The PDK used here is IHP SG13G2 with a modified .lib file: the timing, capacitance and power values were changed, while the .lef, .gds and wire RC files are unchanged. All results below are for the modified .lib, and differ from what the original PDK gives.

<file path="src/rtl/fetch_decode_skid_reg.sv">
// IF/ID elastic stage: valid/ready handshake with a 2-entry skid buffer, registered up_ready,
// synchronous flush to a NOP bubble, and saturating stall/flush counters.
module fetch_decode_skid_reg #(
    parameter int          DATA_WIDTH = 32,
    parameter logic [31:0] NOP_INSTR  = 32'h00000013,
    parameter int          CNT_WIDTH  = 16
) (
    input  logic                  clk,
    input  logic                  rst_n,
    input  logic                  flush,
    input  logic                  up_valid,
    output logic                  up_ready,
    input  logic [DATA_WIDTH-1:0] instrF,
    input  logic [DATA_WIDTH-1:0] PCF,
    input  logic [DATA_WIDTH-1:0] PCPlus4F,
    output logic                  down_valid,
    input  logic                  down_ready,
    output logic [DATA_WIDTH-1:0] instrD,
    output logic [DATA_WIDTH-1:0] PCD,
    output logic [DATA_WIDTH-1:0] PCPlus4D,
    output logic [CNT_WIDTH-1:0]  stall_cnt,
    output logic [CNT_WIDTH-1:0]  flush_cnt
);

    localparam logic [DATA_WIDTH-1:0] NOP_D    = DATA_WIDTH'(NOP_INSTR);
    localparam logic [DATA_WIDTH-1:0] ZERO_D   = {DATA_WIDTH{1'b0}};
    localparam logic [CNT_WIDTH-1:0]  CNT_MAX  = {CNT_WIDTH{1'b1}};
    localparam logic [CNT_WIDTH-1:0]  CNT_ZERO = {CNT_WIDTH{1'b0}};
    localparam logic [CNT_WIDTH-1:0]  CNT_ONE  = CNT_WIDTH'(1'b1);

    // State bits are {main_v, skid_v}.
    typedef enum logic [1:0] {
        ST_EMPTY = 2'b00,
        ST_FULL  = 2'b10,
        ST_SKID  = 2'b11
    } state_t;

    typedef enum logic [1:0] {
        LD_HOLD = 2'd0,
        LD_IN   = 2'd1,
        LD_SKID = 2'd2,
        LD_NOP  = 2'd3
    } main_ld_t;

    state_t                r_state;
    state_t                w_state_nxt;
    main_ld_t              w_main_ld;
    logic                  w_skid_ld;
    logic                  r_up_ready;
    logic                  w_main_v;
    logic                  w_skid_v;
    logic                  w_up_fire;
    logic                  w_dn_fire;
    logic                  w_stall_evt;
    logic                  w_flush_evt;
    logic [DATA_WIDTH-1:0] r_instr_d;
    logic [DATA_WIDTH-1:0] r_pc_d;
    logic [DATA_WIDTH-1:0] r_pc4_d;
    logic [DATA_WIDTH-1:0] r_skid_instr;
    logic [DATA_WIDTH-1:0] r_skid_pc;
    logic [DATA_WIDTH-1:0] r_skid_pc4;
    logic [CNT_WIDTH-1:0]  r_stall_cnt;
    logic [CNT_WIDTH-1:0]  r_flush_cnt;

    function automatic logic [CNT_WIDTH-1:0] sat_inc(input logic [CNT_WIDTH-1:0] v);
        if (v == CNT_MAX) begin
            sat_inc = v;
        end else begin
            sat_inc = v + CNT_ONE;
        end
    endfunction

    assign w_main_v    = r_state[1];
    assign w_skid_v    = r_state[0];
    assign w_up_fire   = up_valid & r_up_ready;
    assign w_dn_fire   = w_main_v & down_ready;
    assign w_stall_evt = w_main_v & ~down_ready;
    assign w_flush_evt = flush & (w_main_v | w_skid_v);

    // Next-state and load-select logic; flush overrides every transition.
    always_comb begin
        w_state_nxt = r_state;
        w_main_ld   = LD_HOLD;
        w_skid_ld   = 1'b0;
        if (flush) begin
            w_state_nxt = ST_EMPTY;
            w_main_ld   = LD_NOP;
        end else begin
            case (r_state)
                ST_EMPTY: begin
                    if (w_up_fire) begin
                        w_state_nxt = ST_FULL;
                        w_main_ld   = LD_IN;
                    end else begin
                        w_state_nxt = ST_EMPTY;
                    end
                end
                ST_FULL: begin
                    if (w_dn_fire && w_up_fire) begin
                        w_main_ld   = LD_IN;
                    end else if (w_dn_fire) begin
                        w_state_nxt = ST_EMPTY;
                        w_main_ld   = LD_NOP;
                    end else if (w_up_fire) begin
                        w_state_nxt = ST_SKID;
                        w_skid_ld   = 1'b1;
                    end else begin
                        w_state_nxt = ST_FULL;
                    end
                end
                ST_SKID: begin
                    if (w_dn_fire) begin
                        w_state_nxt = ST_FULL;
                        w_main_ld   = LD_SKID;
                    end else begin
                        w_state_nxt = ST_SKID;
                    end
                end
                default: begin
                    w_state_nxt = ST_EMPTY;
                    w_main_ld   = LD_NOP;
                end
            endcase
        end
    end

    // State register; ready is derived from the next state so a drain reopens it one cycle later.
    always_ff @(posedge clk or negedge rst_n) begin
        if (!rst_n) begin
            r_state    <= ST_EMPTY;
            r_up_ready <= 1'b1;
        end else begin
            r_state    <= w_state_nxt;
            r_up_ready <= (w_state_nxt != ST_SKID);
        end
    end

    // Main payload doubles as the output register, so the NOP/0 bubble is loaded when it empties.
    always_ff @(posedge clk or negedge rst_n) begin
        if (!rst_n) begin
            r_instr_d <= NOP_D;
            r_pc_d    <= ZERO_D;
            r_pc4_d   <= ZERO_D;
        end else begin
            case (w_main_ld)
                LD_IN: begin
                    r_instr_d <= instrF;
                    r_pc_d    <= PCF;
                    r_pc4_d   <= PCPlus4F;
                end
                LD_SKID: begin
                    r_instr_d <= r_skid_instr;
                    r_pc_d    <= r_skid_pc;
                    r_pc4_d   <= r_skid_pc4;
                end
                LD_NOP: begin
                    r_instr_d <= NOP_D;
                    r_pc_d    <= ZERO_D;
                    r_pc4_d   <= ZERO_D;
                end
                default: begin
                    r_instr_d <= r_instr_d;
                    r_pc_d    <= r_pc_d;
                    r_pc4_d   <= r_pc4_d;
                end
            endcase
        end
    end

    // Skid payload captures the input only when main is stalled and fetch still fires.
    always_ff @(posedge clk or negedge rst_n) begin
        if (!rst_n) begin
            r_skid_instr <= ZERO_D;
            r_skid_pc    <= ZERO_D;
            r_skid_pc4   <= ZERO_D;
        end else if (w_skid_ld) begin
            r_skid_instr <= instrF;
            r_skid_pc    <= PCF;
            r_skid_pc4   <= PCPlus4F;
        end else begin
            r_skid_instr <= r_skid_instr;
            r_skid_pc    <= r_skid_pc;
            r_skid_pc4   <= r_skid_pc4;
        end
    end

    // Saturating event counters, cleared only by reset.
    always_ff @(posedge clk or negedge rst_n) begin
        if (!rst_n) begin
            r_stall_cnt <= CNT_ZERO;
            r_flush_cnt <= CNT_ZERO;
        end else begin
            r_stall_cnt <= w_stall_evt ? sat_inc(r_stall_cnt) : r_stall_cnt;
            r_flush_cnt <= w_flush_evt ? sat_inc(r_flush_cnt) : r_flush_cnt;
        end
    end

    assign up_ready   = r_up_ready;
    assign down_valid = w_main_v;
    assign instrD     = r_instr_d;
    assign PCD        = r_pc_d;
    assign PCPlus4D   = r_pc4_d;
    assign stall_cnt  = r_stall_cnt;
    assign flush_cnt  = r_flush_cnt;

endmodule

</file>
<file path="config.mk">
export PLATFORM = ihp-sg13g2
export DESIGN_NAME = fetch_decode_skid_reg
export DESIGN_NICKNAME = d
export VERILOG_FILES = /design/src/rtl/fetch_decode_skid_reg.sv
export SDC_FILE = /design/constraint.sdc
export NUM_CORES = 1
export LEC_CHECK = 0
export ABC_AREA = 1
export BUFFER_PORTS_ARGS = -buffer_cell sg13g2_buf_4
export CAP_MARGIN = 15
export CORE_UTILIZATION = 55
export CTS_BUF_LIST = sg13g2_buf_16
export DETAILED_ROUTE_END_ITERATION = 10
export GPL_TIMING_DRIVEN = 1
export LIB_FILES = /design/modified/sg13g2_stdcell_typ_1p20V_25C.lib
export PLACE_DENSITY = 0.91
export SETUP_SLACK_MARGIN = 0.15
export SLEW_MARGIN = 10
export SYNTH_ARGS = -nofsm -noshare
export SYNTH_HDL_FRONTEND = slang
export SYNTH_SLANG_ARGS = --single-unit
</file>
<file path="constraint.sdc">
create_clock -name clk -period 2.7 [get_ports clk]
set_clock_uncertainty 0.2 [all_clocks]
set_input_delay 0.27 -clock clk [delete_from_list [all_inputs] [get_ports clk]]
set_output_delay 0.27 -clock clk [all_outputs]
set_load 0.01 [all_outputs]
</file>
<file path="ihp-sg13g2_excerpts/config.mk">
# From ihp-sg13g2/config.mk (excerpt)
# The design's config.mk overrides what is set with ?=.
export DONT_USE_CELLS += \
sg13g2_lgcp_1 \
sg13g2_sighold \
sg13g2_slgcp_1 \
sg13g2_dfrbp_2
export CORE_MARGIN ?= 17.5
export PLACE_DENSITY ?= 0.65
export MIN_ROUTING_LAYER    ?= Metal2
export MAX_ROUTING_LAYER    ?= Metal5
</file>
<file path="ihp-sg13g2_excerpts/tech.lef">
# From ihp-sg13g2/lef/sg13g2_tech.lef (excerpt)
LAYER Metal2
  TYPE ROUTING ;
  DIRECTION VERTICAL ;
  PITCH 0.48 ;
  WIDTH 0.20 ;
END Metal2
LAYER Metal3
  TYPE ROUTING ;
  DIRECTION HORIZONTAL ;
  PITCH 0.42 ;
  WIDTH 0.20 ;
END Metal3
LAYER Metal4
  TYPE ROUTING ;
  DIRECTION VERTICAL ;
  PITCH 0.48 ;
  WIDTH 0.20 ;
END Metal4
LAYER Metal5
  TYPE ROUTING ;
  DIRECTION HORIZONTAL ;
  PITCH 0.42 ;
  WIDTH 0.20 ;
END Metal5
# From ihp-sg13g2/lef/sg13g2_stdcell.lef (excerpt)
SITE CoreSite
  CLASS CORE ;
  SIZE 0.48 BY 3.78 ;
END CoreSite
</file>
<file path="ihp-sg13g2_excerpts/setRC.tcl">
# From ihp-sg13g2/setRC.tcl (excerpt)
# kohm/um and pF/um, for estimates until the routed wires are extracted.
set_layer_rc -layer Metal2 -resistance 2.53519E-03 -capacitance 1.69121E-04
set_layer_rc -layer Metal3 -resistance 1.54329E-03 -capacitance 1.82832E-04
set_layer_rc -layer Metal4 -resistance 6.31424E-04 -capacitance 1.66454E-04
set_layer_rc -layer Metal5 -resistance 6.84051E-04 -capacitance 8.57431E-05
set_wire_rc -signal -resistance 2.07259E-03 -capacitance 1.73072E-04
set_wire_rc -clock -resistance 2.48603E-03 -capacitance 1.44812E-04
</file>
<file path="ihp-sg13g2_excerpts/modified/cells.lib">
/* modified .lib (not the original values) */
/* An excerpt, not the whole library; the values are the modified ones that the flow read. It holds,
   for a selection of cell families, the type with the most total area after synthesis (run 1). It
   also covers part of the worst setup path after layout (run 1). Delay tables are given for some
   arcs of that path, cut to the rows and columns near its slews and loads. Where several tables fit
   an arc's edges, the slowest sets its delay; tables that set no delay on this path are left out.
   Further tables are examples, with their first few index points only. Everything else is left out.
   */
/* /design/modified/sg13g2_stdcell_typ_1p20V_25C.lib (modified) */
library (sg13g2_stdcell_typ_1p20V_25C) {
  delay_model : table_lookup;
  capacitive_load_unit (1,pf);
  leakage_power_unit : "1pW";
  time_unit : "1ns";
  voltage_unit : "1V";
  nom_voltage : 1.2;
  power_lut_template (POWER_7x7ds1) {
    variable_1 : input_transition_time;
    variable_2 : total_output_net_capacitance;
  }
  lu_table_template (TIMING_DELAY_7x7ds1) {
    variable_1 : input_net_transition;
    variable_2 : total_output_net_capacitance;
  }
  power_lut_template (passive_POWER_7x1ds1) {
    variable_1 : input_transition_time;
  }
  cell (sg13g2_a21oi_1) {
    area : 9.072;
    cell_leakage_power : 163.702;
    pin (Y) {
      direction : "output";
      function : "!((A1*A2)+B1)";
      timing () {
        related_pin : "B1";
        timing_sense : negative_unate;
        timing_type : combinational;
        when : "(A1 * !A2)";
        cell_fall (TIMING_DELAY_7x7ds1) {
          index_1 ("0.0966, 0.174, 0.3294");
          index_2 ("0.001, 0.0234, 0.039");
          values ( \
            "0.0466914, 0.127754, 0.167779", \
            "0.0589809, 0.16432, 0.211244", \
            "0.0747974, 0.219161, 0.279263" \
          );
        }
      }
    }
    pin (A1) {
      direction : "input";
      capacitance : 0.00319476;
    }
    pin (A2) {
      direction : "input";
      capacitance : 0.00323246;
    }
    pin (B1) {
      direction : "input";
      capacitance : 0.00305099;
    }
  }
  cell (sg13g2_and2_1) {
    area : 9.072;
    cell_leakage_power : 103.208;
    pin (X) {
      direction : "output";
      function : "(A*B)";
      timing () {
        related_pin : "A";
        timing_sense : positive_unate;
        timing_type : combinational;
        cell_rise (TIMING_DELAY_7x7ds1) {
          index_1 ("0.0186, 0.0966");
          index_2 ("0.001, 0.0234, 0.039");
          values ( \
            "0.0656345, 0.133731, 0.176997", \
            "0.0975023, 0.166563, 0.209753" \
          );
        }
      }
    }
    pin (A) {
      direction : "input";
      capacitance : 0.00363586;
    }
    pin (B) {
      direction : "input";
      capacitance : 0.00362665;
    }
  }
  cell (sg13g2_buf_1) {
    area : 7.2576;
    cell_leakage_power : 83.8409;
    pin (X) {
      direction : "output";
      function : "A";
    }
    pin (A) {
      direction : "input";
      capacitance : 0.00221812;
    }
  }
  cell (sg13g2_buf_4) {
    area : 14.5152;
    pin (X) {
      direction : "output";
      function : "A";
      timing () {
        related_pin : "A";
        timing_sense : positive_unate;
        timing_type : combinational;
        cell_rise (TIMING_DELAY_7x7ds1) {
          index_1 ("0.174, 0.3294");
          index_2 ("0.001, 0.0936, 0.156");
          values ( \
            "0.255724, 0.398401, 0.476924", \
            "0.334829, 0.487165, 0.563701" \
          );
        }
      }
    }
    pin (A) {
      direction : "input";
      capacitance : 0.00362811;
    }
  }
  cell (sg13g2_dfrbpq_1) {
    area : 48.9888;
    cell_leakage_power : 673.881;
    pin (Q) {
      direction : "output";
      function : "IQ";
    }
    pin (CLK) {
      direction : "input";
      capacitance : 0.00318513;
      internal_power () {
        rise_power (passive_POWER_7x1ds1) {
          index_1 ("0.0186, 0.0966");
          values ( \
            "0.012041, 0.0116199" \
          );
        }
      }
    }
    pin (D) {
      direction : "input";
      capacitance : 0.00163256;
    }
    pin (RESET_B) {
      direction : "input";
      capacitance : 0.00584966;
    }
    ff (IQ,IQN) {
      clear : "RESET_B'";
      clocked_on : "CLK";
      next_state : "D";
    }
  }
  cell (sg13g2_dfrbpq_2) {
    area : 50.8032;
    pin (Q) {
      direction : "output";
      function : "IQ";
      timing () {
        related_pin : "CLK";
        timing_sense : non_unate;
        timing_type : rising_edge;
        cell_rise (TIMING_DELAY_7x7ds1) {
          index_1 ("0.0186, 0.0966");
          index_2 ("0.001, 0.0468, 0.078");
          values ( \
            "0.167479, 0.239245, 0.282804", \
            "0.205028, 0.276785, 0.320311" \
          );
        }
      }
    }
    pin (CLK) {
      direction : "input";
      capacitance : 0.00319592;
    }
    pin (D) {
      direction : "input";
      capacitance : 0.00163677;
    }
    pin (RESET_B) {
      direction : "input";
      capacitance : 0.00590033;
    }
    ff (IQ,IQN) {
      clear : "RESET_B'";
      clocked_on : "CLK";
      next_state : "D";
    }
  }
  cell (sg13g2_inv_1) {
    area : 5.4432;
    cell_leakage_power : 96.3949;
    pin (Y) {
      direction : "output";
      function : "!(A)";
      timing () {
        related_pin : "A";
        timing_sense : negative_unate;
        timing_type : combinational;
        cell_fall (TIMING_DELAY_7x7ds1) {
          index_1 ("0.174, 0.3294");
          index_2 ("0.001, 0.0234");
          values ( \
            "0.058976, 0.177717", \
            "0.0748427, 0.237323" \
          );
        }
      }
    }
    pin (A) {
      direction : "input";
      capacitance : 0.00412913;
    }
  }
  cell (sg13g2_mux2_1) {
    area : 18.144;
    cell_leakage_power : 199.535;
    pin (X) {
      direction : "output";
      function : "(!S*A0)+(S*A1)";
      timing () {
        related_pin : "A0";
        timing_sense : positive_unate;
        timing_type : combinational;
        cell_rise (TIMING_DELAY_7x7ds1) {
          index_1 ("0.0186, 0.0966, 0.174");
          index_2 ("0.001, 0.0234, 0.039");
          values ( \
            "0.118977, 0.225328, 0.292176", \
            "0.172459, 0.279311, 0.346305", \
            "0.208853, 0.31705, 0.384259" \
          );
        }
      }
      internal_power () {
        related_pin : "S";
        rise_power (POWER_7x7ds1) {
          index_1 ("0.0186, 0.0966");
          index_2 ("0.001, 0.0234");
          values ( \
            "0.0061722, 0.00643101", \
            "0.00611009, 0.00635578" \
          );
        }
      }
    }
    pin (A0) {
      direction : "input";
      capacitance : 0.00378155;
    }
    pin (A1) {
      direction : "input";
      capacitance : 0.00392307;
    }
    pin (S) {
      direction : "input";
      capacitance : 0.00686842;
    }
  }
  cell (sg13g2_nand2_1) {
    area : 7.2576;
    cell_leakage_power : 83.683;
    pin (Y) {
      direction : "output";
      function : "!(A*B)";
      internal_power () {
        related_pin : "B";
        rise_power (POWER_7x7ds1) {
          index_1 ("0.0186, 0.0966, 0.174");
          index_2 ("0.001, 0.0234");
          values ( \
            "0.00186061, 0.00200133", \
            "0.0017151, 0.00187149", \
            "0.00182606, 0.00181267" \
          );
        }
      }
    }
    pin (A) {
      direction : "input";
      capacitance : 0.00409802;
    }
    pin (B) {
      direction : "input";
      capacitance : 0.00422893;
    }
  }
  cell (sg13g2_nand3_1) {
    area : 9.072;
    pin (Y) {
      direction : "output";
      function : "!(A*B*C)";
      timing () {
        related_pin : "A";
        timing_sense : negative_unate;
        timing_type : combinational;
        cell_fall (TIMING_DELAY_7x7ds1) {
          index_1 ("0.0966, 0.174");
          index_2 ("0.001, 0.0234");
          values ( \
            "0.0666438, 0.208398", \
            "0.0822079, 0.242236" \
          );
        }
      }
    }
    pin (A) {
      direction : "input";
      capacitance : 0.00408927;
    }
    pin (B) {
      direction : "input";
      capacitance : 0.00427348;
    }
    pin (C) {
      direction : "input";
      capacitance : 0.00423042;
    }
  }
  cell (sg13g2_nor2_1) {
    area : 7.2576;
    cell_leakage_power : 72.9727;
    pin (Y) {
      direction : "output";
      function : "!(A+B)";
      timing () {
        related_pin : "A";
        timing_sense : negative_unate;
        timing_type : combinational;
        cell_rise (TIMING_DELAY_7x7ds1) {
          index_1 ("0.0186, 0.0966, 0.174");
          index_2 ("0.001, 0.0234, 0.039");
          values ( \
            "0.0503375, 0.2075, 0.315235", \
            "0.0787327, 0.244848, 0.352945", \
            "0.0941616, 0.277435, 0.386911" \
          );
        }
      }
    }
    pin (A) {
      direction : "input";
      capacitance : 0.00419614;
    }
    pin (B) {
      direction : "input";
      capacitance : 0.0040283;
    }
  }
  cell (sg13g2_o21ai_1) {
    area : 9.072;
    cell_leakage_power : 135.505;
    pin (Y) {
      direction : "output";
      function : "!((A1+A2)*B1)";
      timing () {
        related_pin : "A2";
        timing_sense : negative_unate;
        timing_type : combinational;
        cell_rise (TIMING_DELAY_7x7ds1) {
          index_1 ("0.0186, 0.0966, 0.174");
          index_2 ("0.001, 0.0234");
          values ( \
            "0.101177, 0.37431", \
            "0.152063, 0.435946", \
            "0.187778, 0.496155" \
          );
        }
      }
    }
    pin (A1) {
      direction : "input";
      capacitance : 0.00360756;
    }
    pin (A2) {
      direction : "input";
      capacitance : 0.00357444;
    }
    pin (B1) {
      direction : "input";
      capacitance : 0.0034343;
    }
  }
  cell (sg13g2_xnor2_1) {
    area : 14.5152;
    cell_leakage_power : 251.249;
    pin (Y) {
      direction : "output";
      function : "!(A^B)";
      timing () {
        related_pin : "A";
        timing_sense : non_unate;
        timing_type : combinational;
        cell_rise (TIMING_DELAY_7x7ds1) {
          index_1 ("0.0186, 0.0966, 0.174");
          index_2 ("0.001, 0.0234");
          values ( \
            "0.0620116, 0.212513", \
            "0.0934091, 0.249185", \
            "0.112914, 0.280858" \
          );
        }
      }
    }
    pin (A) {
      direction : "input";
      capacitance : 0.00787051;
    }
    pin (B) {
      direction : "input";
      capacitance : 0.00712363;
    }
  }
}
</file>
Results with the modified .lib:
# Use of the excerpt's cells after synthesis (run 1)
# synth_cells_by_type
cell_type	count	total_area_um2
dfrbpq_1	227	11120.5
nand2_1	256	1857.9
mux2_1	93	1687.4
nand3_1	131	1188.4
o21ai_1	100	907.2
inv_1	124	675.0
buf_1	54	391.9
xnor2_1	9	130.6
a21oi_1	12	108.9
nor2_1	10	72.6
buf_4	3	43.5
and2_1	1	9.1
types not in the excerpt (12)	49	587.8
total	1069	18780.8

# Worst setup path after layout (run 1), arc by arc
# Extracted parasitics: loads include the wires, and delays are computed at the effective capacitance, not at the whole load.
# layout_launch
kind	reg-to-reg
launch_clock_arrival_ns	0.5148
# layout_path_arcs
cell_type	arc	edge_in_out	wire_delay_in_ns	input_slew_ns	fanout	output_load_pF	cell_delay_ns	t_out_ns
dfrbpq_2	CLK -> Q	rise -> rise	0.0000	0.0505	4	0.0394	0.2425	0.7573
inv_4	A -> Y	rise -> fall	0.0008	0.0900	3	0.0175	0.0531	0.8112
o21ai_1	A2 -> Y	fall -> rise	0.0002	0.0354	2	0.0092	0.2126	1.0240
a21oi_1	B1 -> Y	rise -> fall	0.0001	0.2218	2	0.0096	0.1088	1.1329
o21ai_1	B1 -> Y	fall -> rise	0.0001	0.0871	2	0.0141	0.1776	1.3107
buf_4	A -> X	rise -> rise	0.0002	0.3016	4	0.0238	0.3576	1.6685
buf_8	A -> X	rise -> rise	0.0007	0.0926	2	0.0361	0.1899	1.8590
buf_16	A -> X	rise -> rise	0.0010	0.0602	2	0.0443	0.1522	2.0122
buf_16	A -> X	rise -> rise	0.0007	0.0473	8	0.0404	0.1397	2.1527
buf_1	A -> X	rise -> rise	0.0008	0.0448	1	0.0126	0.1709	2.3244
nand3_1	A -> Y	rise -> fall	0.0003	0.1078	1	0.0211	0.1983	2.5230
o21ai_1	B1 -> Y	fall -> rise	0.0007	0.1911	1	0.0139	0.2362	2.7598
inv_1	A -> Y	rise -> fall	0.0004	0.2950	1	0.0070	0.1122	2.8725
# layout_path_end
arrival_time_ns	2.8726
required_time_ns	2.8939
path_slack_ns	0.0214

Results with the modified .lib:
==> flow_results.org, run 1 <==
** Layout
- Leaving out fill and tap cells, the most frequent cell in the layout is sg13g2_nand2_1.
- The area growth from synthesis to layout is 46.8%.
- For this run, the share of the core covered by cells in the final layout is 0.824.
- Total non-filler cell area in the finished layout :: 0.0276 mm²
- In the layout the commonest cells are 256 x sg13g2_nand2_1, 235 x sg13g2_buf_4, 221 x sg13g2_dfrbpq_1.
- The repair_antennas step left the layout with diodes totalling 0.
- Filler instances :: a little over 900
- In the final layout, the share of cells above drive strength 1 is 0.238.
- Total Nets Final :: 1694
- Once layout is complete, the cells apart from fillers number roughly 1600.

** Timing
- For this run, the top clock speed supported by timing is about 370 MHz.
- Pins over their fanout limit :: 0
- Final setup fails :: 0
- Hold timing on the final database bottoms out at a slack of roughly 140 ps.
- Max-Slew Margin vs Limit :: 0.782
- The routed design could run at a clock period as short as 2680 ps.
- Unrepaired setup endpoints after global routing :: yes
- For the pin with the worst max-slew slack, the measured transition is 545 ps.
- Final period util :: 0.992
- The max-slew violation count is 0.
- Final Hold Vio Count :: 0

** Die
- The initial utilization of the core area, before any placement, comes to 0.562.
- Count of inserted tapcells :: 0
- After floorplanning, the core was sized to cover 0.0334 mm².
- The die is approximately 220 µm wide.
- The die is 220 µm tall.
- During I/O placement, the number of pins put on the boundary was ~230.
- In this run the core area contains 48 standard-cell rows.
- Die area :: 0.0483 mm²

** Placement
- After detailed placement, the design holds a cell count of roughly 1400.
- Number of input and output port buffers inserted :: 230
- Routability-driven placement finished with a final weighted congestion of approximately 0.54.
- Area post-placement :: about 0.023 mm²
- Summed over all nets, the half-perimeter wirelength after detailed placement is between 30000 and 40000 µm.

** Pwr
- Summed over all nets, the switching power comes to 2.17 mW.
- Of the total power, the share spent switching nets is 0.218.
- Total power divided by cell area :: 361 mW/mm²
- Clock share of power :: 0.266
- Sequential cell fraction of total power :: 0.612
- Leakage component of the power :: 620 nW
- Total Power Consumption :: 9.95 mW
- Across the VDD grid, the largest voltage drop is roughly 8600 µV.
- The internal power of the cells totals about 7.8 mW.
- Of the total power, combinational logic draws 0.122.

** Synth
- Of the synthesized area, sequential elements account for 0.592.
- The compound-cell area share of the yosys netlist came to 0.0547.
- Post-synthesis instance area :: roughly 0.019 mm²
- The portion of synthesized area spent on multiplexers is 0.0898.
- Of the total synthesized cell area, the portion taken by AND, OR, NAND and NOR gates is 0.184.
- Each instance of the synthesized netlist takes up on average ~18 µm².
- Synthesis inferred 227 register bits.
- Synth unique cells :: 24
- For this run, the number of Yosys warnings is 1.
- Synth Instances :: 1069
- Counting every net in the synthesized netlist gives around 1200.
- By area, the combinational part of the netlist is dominated by simple AND/OR/NAND/NOR gates.
- Of the total synthesized cell area, the portion taken by XOR and XNOR cells is 0.0131.

** Clock network
- Clock transition time at the flip-flop clock pins of the worst setup and hold paths :: around 50 ps
- Depth of the CTS H-tree :: 3
- Number of sinks handled by clock tree synthesis :: around 230
- Inserted Clock Buffers :: 38
- Clk root buf :: sg13g2_buf_16
- Maximum root-to-sink buffer count :: 3
- Source-to-sink clock delay at the later pin of the worst-skew pair :: 510 ps
- Clock tree from TritonCTS :: built

** Critical path
- The worst setup path is of the reg -> reg kind.
- Crit end category :: register
- Of all nets on the critical path, the largest fanout is 8.
- The worst setup path is launched from a register.
- R2R depth :: 12
- Worst endpoint required time :: 2890 ps
- Data arrives at the worst endpoint at around 2900 ps.

** Run status
- Run status :: finished, final reports clean

** Global routing
- Global-route wire length before repair :: about 80000 µm
- The initial antenna violation count is 0.
- Entering global routing, the biggest net connects 9 pins.
- The via count of the first global-routing pass came to between 10000 and 15000.
- In the global route stage, overall resource usage came out at 0.146.
- For this run the aggregate overflow at the end of global routing stands at 0.

** Route
- Antenna Nets Post-Route :: 0
- After detailed routing, the total wire length is between 50000 and 60000 µm.
- Detailed-route DRC error count :: 0
- Per-cell routed wire length :: 35.9 µm
- The detailed router finished its first iteration with 921 violations.
- Via-to-Cell Ratio :: ~6.7
- The first detailed-routing pass ran for 5 iterations.
- Across all layers, the routed design uses between 10000 and 15000 vias.

** Job
- The tool flagged a number of max-cap violations equal to 0.

** Hold path
- Cells on Worst Hold Path :: 2
- Worst hold-check path type :: reg -> reg
layer usage:
layer / wire [µm] / up-vias / share of wire / track usage
Metal5: 49 / - / 0.00086 / 0
Metal4: 6870 / 12 / 0.12 / 0.0263
Metal3: 20700 / 859 / 0.36 / 0.185
Metal2: 29700 / 5127 / 0.52 / 0.400
Metal1: - / 4717 / - / -
worst max-delay path, cell delays in order (launching register included):
cell and delay (ps):
sg13g2_dfrbpq_2 240, sg13g2_inv_4 50, sg13g2_o21ai_1 210, sg13g2_a21oi_1 110
sg13g2_o21ai_1 180, sg13g2_buf_4 360, sg13g2_buf_8 190, sg13g2_buf_16 150
sg13g2_buf_16 140, sg13g2_buf_1 170, sg13g2_nand3_1 200, sg13g2_o21ai_1 240
sg13g2_inv_1 110
registers in the layout, summed over array words and instances, names as in the netlist, 2 cells and up:
register	count
flush_cnt	16
r_state	2
stall_cnt	16
instrD	32
PCPlus4D	32
r_skid_instr	32
PCD	32
r_skid_pc	32
r_skid_pc4	32
through the flow:
stage                     TNS [ps]  setup slack, ps
final                            0             21.4
after global routing          -168             -168
after CTS                        0             82.4
after detailed placement     -2000             -272
after global placement           0             74.1
after floorplan                  0              227
synth_stat cells:
cell             instances  share of area
sg13g2_mux2_1           93          0.090
sg13g2_nand3_1         131          0.063
sg13g2_nor2_1           10         0.0039
sg13g2_inv_1           124          0.036
sg13g2_buf_8             4         0.0050
sg13g2_nand2_2           4         0.0023
sg13g2_xor2_1            8         0.0062
sg13g2_xnor2_1           9         0.0070
sg13g2_nor2b_2           3         0.0020
sg13g2_a21oi_1          12         0.0058
sg13g2_dfrbpq_1        227           0.59
sg13g2_buf_4             3         0.0023
sg13g2_nor3_2            1        0.00087
sg13g2_nand2b_1          4         0.0019
sg13g2_nor3_1            5         0.0024
sg13g2_nand2_1         256          0.099
sg13g2_nor2b_1           6         0.0029
sg13g2_and2_1            1        0.00048
sg13g2_nand4_1           7         0.0041
sg13g2_buf_2             5         0.0024
sg13g2_buf_1            54          0.021
sg13g2_o21ai_1         100          0.048
sg13g2_nor2_2            1        0.00058
sg13g2_a22oi_1           1        0.00058
cell type report:
class / instances / area, µm² / area share
multi-input cells: 652 / 6420 / 0.233
inverters: 124 / 684 / 0.0248
flip-flops and latches: 227 / 11100 / 0.404
repair buffers: 550 / 7420 / 0.269
clock buffers: 42 / 1910 / 0.0691
timing repair:
| action | CTS | global route |
|---|---|---|
| pin swaps | 3 | 11 |
| endpoints found under the hold margin | 175 | 0 |
| endpoints found under the setup margin | 26 | 88 |
| gates resized for setup | 14 | 50 |
| setup buffers | 9 | 34 |
| hold buffers | 98 | 0 |
power by group through the flow:
| stage | Sequential, mW | Combinational, mW | Clock, mW |
|---|---|---|---|
| finish | 6.09 | 1.21 | 2.65 |
| global route | 6.12 | 1.29 | 2.76 |
| CTS | 6.05 | 1.07 | 2.58 |
| detailed placement | 6.11 | 0.960 | 0 |
| global placement | 6.09 | 0.917 | 0 |
| floorplan | 6.07 | 0.437 | 0 |
cell families after synthesis:
family                    after synthesis
xor gates and xnor gates               17
muxes                                  93
DFF                                   227
AOI/OAI and AO/OA                     113
and+or+nand+nor                       429
buffers and inverters                 190
path summary, 6_finish.rpt:
check                      slack, ps            start               to
setup / recovery                  20       r_state[0]      PCPlus4D[2]
hold / removal                   140  r_skid_instr[1]  r_skid_instr[1]
setup reg to reg                  20       r_state[0]      PCPlus4D[2]
hold reg to reg                  140  r_skid_instr[1]  r_skid_instr[1]
max in group asynchronous        360            rst_n     r_skid_pc[7]
min in group asynchronous        610            rst_n   r_skid_pc4[31]
No activity file was read; power rests on OpenSTA's default activity.
==> run 2, diff against run 1 <==
--- a/config.mk
+++ b/config.mk
@@ -14,7 +14,9 @@
 export GPL_TIMING_DRIVEN = 1
 export LIB_FILES = /design/modified/sg13g2_stdcell_typ_1p20V_25C.lib
 export PLACE_DENSITY = 0.91
+export RECOVER_POWER = 100
 export SETUP_SLACK_MARGIN = 0.15
+export SKIP_CTS_REPAIR_TIMING = 1
 export SLEW_MARGIN = 10
 export SYNTH_ARGS = -nofsm -noshare
 export SYNTH_HDL_FRONTEND = slang
Results with the modified .lib:
==> run 2 against run 1 <==
Against the previous run: global-route usage is 2.7 points lower; cell count decreased by 0.56%; hold slack worse by 1.6 ps; critical path type unchanged.
==> flow_results.org, run 2 (synthesis gave the netlist of run 1 again) <==
** Run status
- The run finished with clean final reports.

** Global routing
- Number of global-route vias before repair :: 9050
- Metal4 Usage GRT :: 0.00610
- The first global-routing pass estimated roughly 67000 µm of wire.
- Initial antenna violation count :: 0
- Maximum number of pins on one net before global-route repair :: 9
- In the global route stage, overall resource usage came out at 0.119.
- GRT Metal2 Usage :: 0.327
- Total gr overflow :: 0
- Metal3 usage :: 0.162
- Metal2 is the most crowded layer.

** Route
- Total length of routed wires :: 55400 µm
- Dividing the detail-routed wire length by the instance count gives roughly 35 µm.
- Across all layers, the routed design uses 10620 vias.
- First drt pass iteration count :: 4
- Via-to-Cell Ratio :: ~6.7
- Count of routing violations after the opening detailed-route iteration :: just over 900
- For this run, design rule violations remaining after detail routing come to 0.
- In this run the remaining antenna-violating nets after routing total 0.

** Clock network
- Clk root buf :: sg13g2_buf_16
- The clock passes through at most 3 buffers.
- Clock-pin slew was measured on the worst setup and hold paths at around 50 ps.
- Number of sinks handled by clock tree synthesis :: 227
- The later pin in the worst-skew pair is clocked with a latency of approximately 520 ps.
- Depth of the CTS H-tree :: 3
- TritonCTS built the clock tree.
- Inserted Clock Buffers :: 38

** Hold path
- The min-delay analysis places its worst path in the category reg -> reg.
- Cells on Worst Hold Path :: 2

** Critical path
- Slowest cell on the critical path :: sg13g2_buf_2
- In this run the worst path has a maximum fanout of 6.
- R2R depth :: 11
- On the worst path, the slowest cell contributes a delay of around 360 ps.
- Walking the worst path, the cells encountered are inv_2 > o21ai_1 > a21oi_1 > o21ai_1 > buf_2 > buf_1 > buf_4 > buf_8 > nand3_1 > o21ai_1 > inv_1.
- The worst setup path is of the reg -> reg kind.
- STA classifies the critical path endpoint as a register.
- Data arrives at the worst endpoint at roughly 2800 ps.
- By instance count, the cell type seen most on the critical path is sg13g2_o21ai_1.
- Kind of start point of the critical path :: register
- STA puts the critical path data required time at approximately 2900 ps.

** Die
- Core Footprint :: roughly 0.033 mm²
- From bottom edge to top edge, the die measures 220 µm.
- Standard-cell rows :: between 40 and 50
- Count of boundary I/O pins :: 231
- Measured along the x axis, the die boundary spans around 220 µm.
- Die area :: ~0.048 mm²
- Initial Utilization :: 0.562
- Count of inserted tapcells :: 0

** Timing
- The max-fanout violation count is 0.
- Fin crit period :: ~2600 ps
- Unrepaired setup endpoints after global routing :: yes
- Setup violations remaining at the end of the flow were counted as 0.
- Timing would allow up to 378 MHz.
- Dividing the final minimum period by the clock period gives 0.981.
- Final slew viol count :: 0
- Actual slew at the worst max-slew pin :: between 500 and 600 ps
- Final hold analysis gives a worst-case slack of 139 ps.
- Final Hold Vio Count :: 0
- Max-Slew Margin vs Limit :: 0.770

** Layout
- Leaving out fill and tap cells, the most frequent cells in the layout are 251 x sg13g2_nand2_1, 222 x sg13g2_dfrbpq_1, 189 x sg13g2_buf_1.
- Of the cells placed in the final design, the portion with a size suffix greater than 1 is 0.138.
- Commonest non-fill, non-tap cell in the layout :: sg13g2_nand2_1
- The final layout contains approximately 1700 nets.
- Once layout is complete, the cells apart from fillers number roughly 1600.
- Filler instances :: slightly below 1000
- Number of antenna repair diodes :: 0
- Synth-to-layout area growth :: 44.2%

** Placement
- DP HPWL :: around 32000 µm
- Placed Cells :: roughly 1400
- Routability Congestion :: around 0.54
- In this run the tool buffered the top-level ports with 230 buffer cells.

** Pwr
- Leakage component of the power :: around 600 nW
- Worst ir drop on vdd :: 9830 µV
- Total Power Consumption :: a little under 10 mW
- Total power divided by cell area :: ~360 mW/mm²

** Job
- Max-cap violations in this run came to 0.
## run 2: changes by cell type in the layout (fill, tap and decap cells not counted), moves of 2 or more
| cell | delta |
|---|---|
| sg13g2_buf_16 | -2 |
| sg13g2_dlygate4sd2_1 | +98 |
| sg13g2_nand2_2 | +5 |
| sg13g2_buf_2 | -26 |
| sg13g2_buf_4 | -128 |
| sg13g2_nand2_1 | -5 |
| sg13g2_inv_1 | +2 |
| sg13g2_buf_8 | -5 |
| sg13g2_buf_1 | +54 |
## run 2: worst paths after layout
kind,start,end,slack (ps)
setup / recovery,r_state[0],PCPlus4D[29],50
min in group asynchronous,rst_n,r_skid_pc4[31],610
max in group asynchronous,rst_n,r_skid_instr[23],240
setup reg to reg,r_state[0],PCPlus4D[29],50
hold reg to reg,r_skid_instr[1],r_skid_instr[1],140
hold / removal,r_skid_instr[1],r_skid_instr[1],140
## run 2: layout make-up
class,instances,area (µm²),area share
timing repair buffer,541,6940,0.256
inverter,124,677,0.0250
multi-input combinational,652,6440,0.238
sequential,227,11100,0.411
clock buffer,42,1910,0.0703
## run 2: report_power, final
| part | internal (mW) | switching (mW) |
|---|---|---|
| Clock | 1.49 | 1.17 |
| Combinational | 0.479 | 0.660 |
| Sequential | 5.76 | 0.304 |
| Total | 7.72 | 2.14 |
## run 2: per-layer routing
metal / part of all wire / up-vias / routed length, µm
Metal4: 0.095 / 10 / 5240
Metal5: 0.00042 / - / 23
Metal1: - / 4687 / -
Metal2: 0.53 / 5163 / 29600
Metal3: 0.37 / 760 / 20600
## run 2: stage by stage
stage,util,TNS [ps],cell area (µm²),worst slack [ps]
3_3_place_gp,0.697,0,23300,74.1
3_5_place_dp,0.698,-2000,23300,-272
4_1_cts,0.755,-619,25300,-153
2_1_floorplan,-,0,18800,227
6_report,0.810,0,27100,51.1
5_1_grt,0.810,-1110,27100,-98.8
## run 2: critical path, delay by kind of cell (launching register included)
family / cells / cell delay (ps)
buf+inv: 6 / 1220
compound gates: 4 / 760
flops: 1 / 230
simple gates: 1 / 100
==> run 3, diff against run 2 <==
--- a/config.mk
+++ b/config.mk
@@ -11,13 +11,12 @@
 export CORE_UTILIZATION = 55
 export CTS_BUF_LIST = sg13g2_buf_16
 export DETAILED_ROUTE_END_ITERATION = 10
-export GPL_TIMING_DRIVEN = 1
+export GPL_TIMING_DRIVEN = 0
 export LIB_FILES = /design/modified/sg13g2_stdcell_typ_1p20V_25C.lib
 export PLACE_DENSITY = 0.91
 export RECOVER_POWER = 100
 export SETUP_SLACK_MARGIN = 0.15
 export SKIP_CTS_REPAIR_TIMING = 1
-export SLEW_MARGIN = 10
 export SYNTH_ARGS = -nofsm -noshare
 export SYNTH_HDL_FRONTEND = slang
 export SYNTH_SLANG_ARGS = --single-unit
Results with the modified .lib:
==> run 3 against run 2 <==
Against the previous run: the run now ends with negative setup slack unresolved; cell count is 2.0% higher; non-clock buffer count is 31 higher; clock-buffer cell count stayed put; hold slack worse by 11 ps; largest power group unchanged; fmax is 9.7% lower; flip-flop and latch count stayed put; sequential power hardly changed; via count is 1.3% higher; critical endpoint is now flush_cnt[2]; largest cell class unchanged; wire length is 5.3% higher; total power is 1.4% higher; combinational power is 12% higher.
==> flow_results.org, run 3 (synthesis gave the netlist of run 1 again) <==
** Run status
- The flow ran to the end, but the final reports show violations.
- Violations in the final reports :: negative setup slack

** Critical path
- The worst setup path is of the reg -> reg kind.
- Data on the critical path arrives at its endpoint at approximately 3100 ps.
- CP max FO :: 8
- For the worst setup path, the data required time is just under 3000 ps.
- STA classifies the critical path startpoint as a register.
- The worst setup path is captured at a register.

** Pwr
- Of the total power, combinational logic draws 0.128.
- Worst ir drop on vdd :: ~4300 µV
- Of the total power, registers draw 0.608.
- Leakage component of the power :: 595 nW
- Internal power :: 7.83 mW
- Total power divided by cell area :: about 350 mW/mm²
- Net switching power figure :: 2.17 mW
- Of the total power, the clock network draws 0.264.
- Sw Share :: 0.217

** Timing
- Final period util :: 1.09
- Fin crit period :: just under 3000 ps
- The tightest hold path in the finished design has a slack of 128 ps.
- Timing would allow up to 341 MHz.
- At the pin with the least slew margin, the transition time is between 600 and 700 ps.
- Final setup fails :: 34
- Final slew viol count :: 0
- Max-Slew Margin vs Limit :: 0.752
- Final critical-path setup slack :: -234 ps
- The count of endpoints failing hold in the final timing report was 0.
- Pins over their fanout limit :: 0
- Setup repair after global routing could not meet its margin everywhere.

** Route
- After detailed routing, the average wire length per cell comes to 36.0 µm.
- Detailed-route DRC error count :: 0
- Detailed routing inserted a total of between 10000 and 15000 vias.
- The first routing iteration left ~890 violations.
- The count of nets left with antenna violations once routing finished came out at 0.
- After detailed routing, the number of vias per cell comes to roughly 6.7.
- The first TritonRoute pass finished after 5 iterations.
- Total length of routed wires :: about 60000 µm

** Layout
- 0 antenna diodes ended up in the layout.
- Synth-to-layout area growth :: 51.2%
- Commonest non-fill, non-tap cell in the layout :: sg13g2_nand2_1
- Total Nets Final :: about 1700
- The finished layout holds ~1600 standard cells, fillers aside.
- Summing all non-filler instances in the final layout gives an area of around 0.028 mm².
- Share of post-route cells with drive strength above 1 :: 0.227
- Commonest cells after routing, fill and taps aside :: 244 x sg13g2_nand2_1, 223 x sg13g2_dfrbpq_1, 219 x sg13g2_buf_4

** Die
- The floorplan step defined a die boundary enclosing roughly 0.048 mm².
- From left edge to right edge, the die measures around 220 µm.
- Initial Utilization :: 0.562
- The floorplan step set the die height to 220 µm.
- Tap insertion was completed with 0 tapcells.
- Standard-cell rows :: 48
- The total area inside the core boundary comes to between 0.03 and 0.04 mm².
- Count of boundary I/O pins :: approximately 230

** Clock network
- The clock reaches the later pin of the worst-skew pair after around 520 ps.
- CTS built an H-tree with a depth of 3.
- Clock transition time at the flip-flop clock pins of the worst setup and hold paths :: about 50 ps
- TritonCTS built the clock tree.
- Number of sinks handled by clock tree synthesis :: around 230
- CTS placed an instance of sg13g2_buf_16 at the clock tree root.
- Maximum root-to-sink buffer count :: 3
- Inserted Clock Buffers :: 38

** Global routing
- Global-route wire length before repair :: 66600 µm
- Total gr overflow :: 0
- Across every metal layer, demand over resource in global routing totals 0.119.
- Maximum number of pins on one net before global-route repair :: 9
- The initial antenna violation count came to 0.
- The via count of the first global-routing pass is ~9000.

** Placement
- Timing analysis after detailed placement gives a worst setup slack of -1260 ps.
- After detailed placement, the design holds a cell count of ~1400.
- Port buffering added 230 buffers.
- DP HPWL :: about 34000 µm
- Area post-placement :: 0.0228 mm²
- The congestion estimate from routability-driven global placement came to about 0.53.

** Hold path
- Worst hold-check path type :: reg -> reg

** Job
- Max-Cap Viols :: 0
==> run 3: changes by cell type in the layout (fill, tap and decap cells not counted), sizes merged <==
| cell | previous run | this run |
|---|---|---|
| buf | 387 | 500 |
| dlygate4sd2 | 98 | 17 |
| dlygate4sd3 | 98 | 97 |
==> run 3: worst paths after layout <==
kind	start	to	slack, ps	cells past startpoint
min in group asynchronous	rst_n	r_skid_pc[20]	860	3
worst max-delay path	flush_cnt[0]	flush_cnt[2]	-230	15
max in group asynchronous	rst_n	r_skid_instr[28]	-10	5
worst max register to register	flush_cnt[0]	flush_cnt[2]	-230	15
worst min-delay path	flush_cnt[11]	flush_cnt[11]	130	2
worst min register to register	flush_cnt[11]	flush_cnt[11]	130	2
==> run 3: worst max-delay path: stages, from the launching register on <==
cell and delay, ps:
sg13g2_dfrbpq_2 210, sg13g2_buf_8 140, sg13g2_nand3_1 130, sg13g2_nor2b_2 160, sg13g2_nand4_1 250, sg13g2_nor2b_2 160
sg13g2_nand4_1 290, sg13g2_nor3_2 190, sg13g2_nand4_1 150, sg13g2_buf_4 230, sg13g2_buf_16 170, sg13g2_nand2_2 60
sg13g2_buf_8 190, sg13g2_buf_16 150, sg13g2_nand2_1 80, sg13g2_nand2_1 40
==> run 3: final cells by class <==
class	count	area [µm²]
Clock buffer	42	1910
Inverter	124	684
Fill cell	884	5050
Sequential cell	227	11100
Buffer	66	1040
Multi-Input combinational cell	652	6470
Timing Repair Buffer	506	7170
==> run 3: power groups by stage <==
stage / Clock, mW / Combinational, mW / Sequential [mW]
after floorplan: 0 / 0.437 / 6.07
after detailed placement: 0 / 0.965 / 6.10
after global routing: 2.74 / 1.37 / 6.11
final: 2.64 / 1.28 / 6.08
after global placement: 0 / 0.891 / 6.11
after CTS: 2.58 / 0.983 / 6.03
==> run 3: metrics by stage <==
stage	utilization	TNS [ps]	total power, mW
CTS	0.740	-110800	9.60
floorplan	-	0	6.51
global route	0.849	-9290	10.2
global placement	0.661	-204450	7.00
finish	0.849	-3910	10.0
detailed placement	0.683	-132840	7.06
==> run 3: layer usage <==
metal   part of all wire  GRT usage  routed length [µm]
Metal2              0.53      0.313               30800
Metal3              0.37      0.172               21600
Metal4              0.10    0.00856                5930
Metal5           0.00015          0                   9
